File: src/rtl/fetch_unit.sv
// fetch_unit: instruction fetch stage with an IF/ID output register and a
// one-entry skid buffer.
//
// The unit requests words from instruction memory at pc while in FETCH.
// A response is written straight into the output register when decode can
// take it. Otherwise it is parked in the skid buffer, and the unit stops
// requesting (FULL) until decode drains the output register. A redirect
// overrides everything in the cycle it is seen.
//
// Ports
//   clock, reset            : clock; asynchronous active-low reset
//   imem_req, imem_addr     : fetch request and word byte address
//   imem_ready, imem_data   : response valid for the current imem_addr, and its data
//   stall                   : decode cannot accept a new instruction
//   redirect, redirect_pc   : restart fetch at redirect_pc (bits [1:0] dropped)
//   instr, instr_pc,
//   instr_pc4, instr_valid  : IF/ID register
//   fetch_error             : sticky flag, set by a misaligned redirect
module fetch_unit #(
    parameter logic [31:0] RESET_PC = 32'h0000_0000
) (
    input  logic        clock,
    input  logic        reset,
    output logic        imem_req,
    output logic [31:0] imem_addr,
    input  logic        imem_ready,
    input  logic [31:0] imem_data,
    input  logic        stall,
    input  logic        redirect,
    input  logic [31:0] redirect_pc,
    output logic [31:0] instr,
    output logic [31:0] instr_pc,
    output logic [31:0] instr_pc4,
    output logic        instr_valid,
    output logic        fetch_error
);

    typedef enum logic {FETCH, FULL} state_t;

    state_t      state_q, state_d;
    logic        req_en_q, req_en_d;
    logic [31:0] pc_q, pc_d;
    logic [31:0] skid_instr_q, skid_instr_d;
    logic [31:0] skid_pc_q, skid_pc_d;
    logic [31:0] instr_q, instr_d;
    logic [31:0] instr_pc_q, instr_pc_d;
    logic [31:0] instr_pc4_q, instr_pc4_d;
    logic        instr_valid_q, instr_valid_d;
    logic        fetch_error_q, fetch_error_d;

    logic        out_free;
    logic        fire;

    // req_en_q is cleared by reset and set at the first clock edge. This keeps
    // imem_req low while reset is held and for the rest of the cycle in which
    // reset is released.
    assign imem_req  = req_en_q && (state_q == FETCH);
    assign imem_addr = pc_q;
    assign fire      = imem_req && imem_ready;
    assign out_free  = !instr_valid_q || !stall;

    assign instr       = instr_q;
    assign instr_pc    = instr_pc_q;
    assign instr_pc4   = instr_pc4_q;
    assign instr_valid = instr_valid_q;
    assign fetch_error = fetch_error_q;

    always_comb begin
        state_d       = state_q;
        req_en_d      = 1'b1;
        pc_d          = pc_q;
        skid_instr_d  = skid_instr_q;
        skid_pc_d     = skid_pc_q;
        instr_d       = instr_q;
        instr_pc_d    = instr_pc_q;
        instr_pc4_d   = instr_pc4_q;
        instr_valid_d = instr_valid_q;
        fetch_error_d = fetch_error_q | (redirect && (redirect_pc[1:0] != 2'b00));

        if (redirect) begin
            // Returning to FETCH discards the skid entry. A response seen in
            // the same cycle is dropped because nothing is loaded here.
            pc_d          = {redirect_pc[31:2], 2'b00};
            instr_valid_d = 1'b0;
            state_d       = FETCH;
        end else begin
            case (state_q)
                FETCH: begin
                    if (fire) begin
                        pc_d = pc_q + 32'd4;   // wraps modulo 2^32
                        if (out_free) begin
                            instr_d       = imem_data;
                            instr_pc_d    = pc_q;
                            instr_pc4_d   = pc_q + 32'd4;
                            instr_valid_d = 1'b1;
                        end else begin
                            skid_instr_d = imem_data;
                            skid_pc_d    = pc_q;
                            state_d      = FULL;
                        end
                    end else if (out_free) begin
                        instr_valid_d = 1'b0;
                    end
                end
                FULL: begin
                    // Only leave FULL when decode drains the current output.
                    if (!stall) begin
                        instr_d       = skid_instr_q;
                        instr_pc_d    = skid_pc_q;
                        instr_pc4_d   = skid_pc_q + 32'd4;
                        instr_valid_d = 1'b1;
                        state_d       = FETCH;
                    end
                end
                default: state_d = FETCH;
            endcase
        end
    end

    always_ff @(posedge clock or negedge reset) begin
        if (!reset) begin
            state_q       <= FETCH;
            req_en_q      <= 1'b0;
            pc_q          <= RESET_PC;
            skid_instr_q  <= 32'd0;
            skid_pc_q     <= 32'd0;
            instr_q       <= 32'd0;
            instr_pc_q    <= 32'd0;
            instr_pc4_q   <= 32'd0;
            instr_valid_q <= 1'b0;
            fetch_error_q <= 1'b0;
        end else begin
            state_q       <= state_d;
            req_en_q      <= req_en_d;
            pc_q          <= pc_d;
            skid_instr_q  <= skid_instr_d;
            skid_pc_q     <= skid_pc_d;
            instr_q       <= instr_d;
            instr_pc_q    <= instr_pc_d;
            instr_pc4_q   <= instr_pc4_d;
            instr_valid_q <= instr_valid_d;
            fetch_error_q <= fetch_error_d;
        end
    end

endmodule

File: config.mk
export PLATFORM = asap7
export DESIGN_NAME = fetch_unit
export DESIGN_NICKNAME = d
export VERILOG_FILES = /design/src/rtl/fetch_unit.sv
export SDC_FILE = /design/constraint.sdc
export NUM_CORES = 1
export LEC_CHECK = 0
export ABC_AREA = 1
export BUFFER_PORTS_ARGS = -buffer_cell BUFx4_ASAP7_75t_R
export CORE_MARGIN = 1
export CORE_UTILIZATION = 63
export CORNER = TC
export DETAILED_ROUTE_END_ITERATION = 6
export GPL_TIMING_DRIVEN = 0
export HOLD_SLACK_MARGIN = 3.0
export PLACE_DENSITY_LB_ADDON = 0.1
export RECOVER_POWER = 100
export SLEW_MARGIN = 20
export SYNTH_ARGS = -nofsm -noshare
export SYNTH_HDL_FRONTEND = slang
export SYNTH_SLANG_ARGS = --single-unit
File: constraint.sdc
# times in ps, capacitances in fF
create_clock -name clock -period 680 [get_ports clock]
set_input_delay 0 -clock clock [delete_from_list [all_inputs] [get_ports clock]]
set_output_delay 0 -clock clock [all_outputs]
set_load 1 [all_outputs]
==> impl_metrics.env, run 1 <==
export IMPL_outcome="complete, but fails checks"
export IMPL_violations="max-slew violations"
export IMPL_path_buf_inv=5
export IMPL_fin_cells=2045
export IMPL_coreArea_um2=256
export IMPL_synthToLayoutAreaGrowth_pct=33.5
export IMPL_sw_frac_of_total=0.345
export IMPL_total_power_w=0.00102
export IMPL_crit_slowest_cell="BUFx2"
export IMPL_io_buffers=193
export IMPL_holdWs_ps=7.06
export IMPL_vias=14100
export IMPL_syn_avg_cell_area_um2=0.130
export IMPL_power_per_cell_area_nw_per_um2=4630
export IMPL_leakage_nw=156
export IMPL_ys_ff_latch=188
export IMPL_fillers=1083
export IMPL_antenna_cells=0
export IMPL_hp_class="in2reg"
export IMPL_cts_tree="built"
export IMPL_cp_arrival_ps=490
export IMPL_drt_wl_total_mm=4.43
export IMPL_die_w_um=18.2
export IMPL_place_area_um2=197
export IMPL_cp_required_ps=746
export IMPL_fin_crit_ps=423
export IMPL_finalMaxSlewViolations=83
export IMPL_cts_path_max_buffers=2
export IMPL_clock_sinks=188
export IMPL_path_cells="BUFx2 > INVx1 > NOR2x2 > NAND2x1 > AO21x1 > NOR2x1 > BUFx2 > BUFx2 > BUFx2 > OAI21x1 > OAI21x1"
export IMPL_drc=0
export IMPL_wl_m3_mm=2.33
export IMPL_cts_buffers=17
export IMPL_ir_worst_vdd_v=0.00240
export IMPL_wl_m2_mm=1.25
export IMPL_crit_path_max_fanout=10
export IMPL_hpwl_mm=3.11
export IMPL_rows=59
export IMPL_hold_violations=0
export IMPL_finalSetupViolCount=0
export IMPL_m3_usage=0.364
export IMPL_root_buffer="BUFx4"
export IMPL_place_inst=1768
export IMPL_drt_pass1_iterations=6
export IMPL_m2_usage=0.359
export IMPL_pwr_share_seq=0.402
export IMPL_wl_m4_um=715
export IMPL_grt_max_degree=83
export IMPL_grt_pass1_wl_mm=6.84
export IMPL_start_util=0.641
export IMPL_gp_congestion=0.603
export IMPL_syn_inst=1262
export IMPL_worst_setup_hold_path_clk_slew_ps=22
export IMPL_grt_ovfl_total=0
export IMPL_p_int_w=0.000665
export IMPL_hold_start="redirect_pc[24]"
export IMPL_die_area_um2=329
export IMPL_drive_gt1_frac=0.320
export IMPL_drv_cap=0
export IMPL_drt_iter0_drc=198
export IMPL_num_nets_final=1983
export IMPL_min_period_over_period=0.623
export IMPL_fmax_ghz=2.36
export IMPL_worstSetupPathType="reg2reg"
export IMPL_grt_use_total=0.164
export IMPL_grt_busiest_layer="M3"
export IMPL_rsz0062_at_grt="no"
export IMPL_crit_top_cell="BUFx2"
export IMPL_path_delay_family="buffers and inverters"
export IMPL_p_comb_frac=0.339
export IMPL_postCtsResizedCells=0
export IMPL_m4_usage=0.0438
export IMPL_cp_slowest_stage_delay_ps=58
export IMPL_crit_path_start="state_q"
export IMPL_die_height_um=18.2
export IMPL_io_pins=200
export IMPL_reg2reg_from="state_q"
export IMPL_clkLatencyLatePin_ps=89
export IMPL_maxSlewHeadroom=-0.204
export IMPL_grt_pass1_vias=13200
export IMPL_worst_slew_pin_slew_ps=385
export IMPL_end_kind="flip-flop"
export IMPL_final_cell_area_um2=219
export IMPL_ant_nets=0
export IMPL_synth_warning_count=1
export IMPL_syn_area_um2=164
export IMPL_skew_ps=8.55
export IMPL_startpoint_type="flip-flop"
export IMPL_setup_tns_final_ps=0
export IMPL_yosysUniqueCellTypes=32
export IMPL_p_switching_w=0.000351
export IMPL_routedWlPerCell_um=2.16
export IMPL_via_per_inst=6.89
export IMPL_ys_seq_area_frac=0.434
export IMPL_ctsHtreeMaxLevel=4
export IMPL_clkPwrFrac=0.259
state kept, by name (all words and copies together) (netlist names):
signal        count
fetch_error       1
imem_addr        30
instr            32
instr_pc         30
instr_pc4        30
instr_valid       1
req_en_q          1
skid_instr_q     32
skid_pc_q        30
state_q           1
cell usage after synthesis (all sizes together):
| library cell | number | share of area |
|---|---|---|
| AO22 | 22 | 0.018 |
| AND4 | 3 | 0.0019 |
| XOR2 | 21 | 0.020 |
| NAND3 | 8 | 0.0078 |
| OAI22 | 2 | 0.0018 |
| OAI21 | 44 | 0.031 |
| OR4 | 2 | 0.0012 |
| AND3 | 28 | 0.015 |
| INV | 170 | 0.046 |
| AND2 | 32 | 0.017 |
| BUF | 74 | 0.039 |
| TIELO | 1 | 0.00027 |
| AOI22 | 5 | 0.0044 |
| AO32 | 1 | 0.00071 |
| AO221 | 3 | 0.0027 |
| TIEHI | 1 | 0.00027 |
| OR3 | 8 | 0.0043 |
| DFFASRHQN | 188 | 0.43 |
| NOR2 | 275 | 0.15 |
| OA21 | 11 | 0.0068 |
| NAND2 | 100 | 0.054 |
| AO21 | 231 | 0.12 |
| NOR3 | 3 | 0.0029 |
| AOI21 | 29 | 0.021 |
worst paths after layout:
check                                        end  depth (start not counted)  slack, ps
worst max-delay path               instr_pc4[19]                         11        257
worst min-delay path               imem_addr[24]                          6          7
worst max register to register     instr_pc4[19]                         11        257
worst min register to register      instr_pc4[2]                          1         58
max in group asynchronous       skid_instr_q[11]                          7        260
min in group asynchronous          imem_addr[24]                          5         11
per-layer routing:
layer	up-vias	part of all wire
M5	0	0.030
M1	5102	-
M4	163	0.16
M2	7460	0.28
M7	-	0
M6	0	0
M3	1355	0.53
metrics by stage:
step	setup WS, ps	utilization
after floorplan	390	-
after global placement	358	0.764
after detailed placement	349	0.768
after CTS	344	0.863
after global routing	229	0.856
final	257	0.856
power groups by stage:
stage / registers (W) / clock network (W) / logic [W]
final: 0.000408 / 0.000263 / 0.000344
after global routing: 0.000411 / 0.000271 / 0.000359
after CTS: 0.000407 / 0.000262 / 0.000342
after detailed placement: 0.000413 / 0 / 0.000305
after global placement: 0.000412 / 0 / 0.000300
after floorplan: 0.000406 / 0 / 0.000193
placed cells by master (no fill, tap or decap), types with 11 or more instances in the layout:
cell type	synthesis	layout
BUFx4	0	194
NOR2x1	271	271
NAND2x1	98	99
TIEHIx1	1	189
OAI21x1	44	44
DFFASRHQNx1	188	188
AND2x2	32	32
AND3x1	28	28
OA21x2	11	11
AO22x1	22	22
BUFx10	0	16
AOI21x1	29	29
INVx1	166	169
XOR2x2	21	21
BUFx2	50	317
AO21x1	231	231
cell type report:
type	count	area [µm²]	share of cell area
sequential	188	71.3	0.325
multi-input combinational	828	79.0	0.360
clock buffer	19	3.62	0.0165
inverter	170	7.45	0.0340
tie	195	8.53	0.0389
clock inverter	13	2.96	0.0135
tap	118	3.44	0.0157
timing repair buffer	440	37.7	0.172
buffer	74	5.47	0.0249
what timing repair did:
action / 4_1_cts / 5_1_grt
hold buffers: 245 / 0
endpoints found under the hold margin: 206 / 0
setup endpoints to repair: 0 / 0
setup buffers: 0 / 0
kinds of logic after synthesis:
logic type,Yosys count,share of synthesized area
buf+inv,244,0.0847
other cells,2,0.000532
compound gates,348,0.209
simple gates,459,0.252
flops,188,0.434
xor+xnor,21,0.0205
worst min-delay path, cell delays in order:
cell and delay [ps]:
BUFx2 15, BUFx4 24, BUFx2 18, AO22x1 19
BUFx2 18, AO21x1 17
Power figures use the tool's default switching activity.
==> run 2, diff against run 1 <==
Settings changed: CORE_UTILIZATION 63 to 58.
Clock period 680 ps to 440 ps, I/O delays scaled along.
==> run 2 against run 1 <==
Against the previous run: sequential cell count stayed put; critical path type unchanged; the run still ends with max-slew violations unresolved; sequential share of layout area is 0.14 points lower; fmax is 11% higher; non-clock buffer count is 8 higher.
==> impl_metrics.env, run 2 (synthesis results as in run 1) <==
export IMPL_io_pins=200
export IMPL_gp_congestion=0.599
export IMPL_layout_commonest_cell="BUFx2"
export IMPL_leakage_nw=158
export IMPL_fillers=1376
export IMPL_ant_nets=0
export IMPL_num_nets_final=1991
export IMPL_postCtsResizedCells=0
export IMPL_io_buffers=193
export IMPL_hold_violations=0
export IMPL_hp_class="in2async"
export IMPL_die_area_um2=355
export IMPL_wl_m4_um=603
export IMPL_maxSlewHeadroom=-0.278
export IMPL_ir_worst_vdd_v=0.00410
export IMPL_cts_setup_buffers=0
export IMPL_vias=13600
export IMPL_drt_pass1_iterations=4
export IMPL_drt_wl_total_mm=4.25
export IMPL_cts_hold_buffers=251
export IMPL_cts_tree="built"
export IMPL_cts_buffers=17
export IMPL_grt_pass1_wl_mm=6.61
export IMPL_die_height_um=18.8
export IMPL_synthToLayoutAreaGrowth_pct=34.1
export IMPL_worst_slew_pin_slew_ps=409
export IMPL_clkLatencyLatePin_ps=89
export IMPL_final_cell_area_um2=220
export IMPL_hpwl_mm=3.07
export IMPL_routedWlPerCell_um=2.06
export IMPL_rsz0062_at_grt="no"
export IMPL_outcome="complete, but fails checks"
export IMPL_power_per_cell_area_nw_per_um2=7140
export IMPL_crit_path_max_fanout=10
export IMPL_coreArea_um2=281
export IMPL_fmax_ghz=2.63
export IMPL_final_cell_mix="BUFx2 (320), NOR2x1 (272), AO21x1 (231), BUFx4 (194), TIEHIx1 (189)"
export IMPL_end_kind="flip-flop"
export IMPL_die_w_um=18.8
export IMPL_wl_m2_mm=1.38
export IMPL_finalSetupViolCount=0
export IMPL_start_util=0.585
export IMPL_grt_max_degree=87
export IMPL_cp_required_ps=511
export IMPL_violations="max-slew violations"
export IMPL_wl_m3_mm=2.16
export IMPL_finalMaxSlewViolations=87
export IMPL_drive_gt1_frac=0.322
export IMPL_fin_crit_ps=380
export IMPL_clock_sinks=188
export IMPL_startpoint_type="flip-flop"
export IMPL_rows=62
export IMPL_drt_iter0_drc=245
export IMPL_worst_setup_hold_path_clk_slew_ps=21
export IMPL_ctsHtreeMaxLevel=4
export IMPL_antenna_cells=0
export IMPL_grt_pass1_vias=12700
export IMPL_drc=0
export IMPL_seqCellArea_um2=71.3
export IMPL_grt_ovfl_total=0
export IMPL_drv_cap=0
export IMPL_setup_tns_final_ps=0
export IMPL_root_buffer="BUFx4"
export IMPL_worstSetupPathType="reg2reg"
export IMPL_reg2regPathDepth=11
export IMPL_grt_use_total=0.146
export IMPL_cp_arrival_ps=451
export IMPL_min_period_over_period=0.864
export IMPL_via_per_inst=6.63
export IMPL_multi_input_area_um2=78.9
export IMPL_skew_ps=7.56
export IMPL_place_area_um2=197
export IMPL_cts_path_max_buffers=2
## run 2: path summary, 6_finish.rpt
check	end	from	slack, ps
hold reg to reg	instr_pc4[2]	instr_pc4[2]	58
setup reg to reg	imem_addr[17]	state_q	60
min in group clock	imem_addr[18]	redirect_pc[18]	7
hold / removal	instr[24]	reset	0.008
max in group asynchronous	instr_pc4[24]	reset	192
setup / recovery	imem_addr[17]	state_q	60
## run 2: routing by layer
layer	part of all wire	global-route usage
M2	0.33	0.336
M3	0.51	0.310
M4	0.14	0.0355
M5	0.025	0.0302
M6	0	0
M7	0.00024	0
## run 2: critical path, stage by stage, from the launching register on
cell	delay [ps]
DFFASRHQNx1	56
BUFx2	36
INVx1	42
NOR2x2	20
NAND2x1	25
NAND2x1	30
INVx1	39
BUFx2	44
AOI22x1	13
BUFx2	24
OAI21x1	8
BUFx2	22
## run 2: layout make-up
cell class                      count  share of cell area
Multi-Input combinational cell    828               0.358
Sequential cell                   188               0.323
Timing Repair Buffer              448               0.174
Tie cell                          195              0.0387
Inverter                          170              0.0339
Buffer                             74              0.0267
Tap cell                          124              0.0164
Clock buffer                       18              0.0162
Clock inverter                     14              0.0128
## run 2: where the power goes
part           internal (W)  switching, W  total, W  leakage, nW
Sequential         0.000544     0.0000855  0.000629         32.5
Combinational      0.000295      0.000234  0.000530          118
Clock              0.000192      0.000221  0.000414         7.55
Total               0.00103      0.000541   0.00157          158
## run 2: metrics by stage
step,setup slack (ps),std cells,power (W),util,hold WS (ps)
2_1_floorplan,150,1455,0.000926,-,-21.2
3_3_place_gp,117,1772,0.00110,0.697,31.5
3_5_place_dp,114,1774,0.00111,0.701,6.89
4_1_cts,110,2057,0.00157,0.789,3.35
5_1_grt,49.1,2059,0.00162,0.784,3.19
6_report,59.8,2059,0.00157,0.784,0.00762
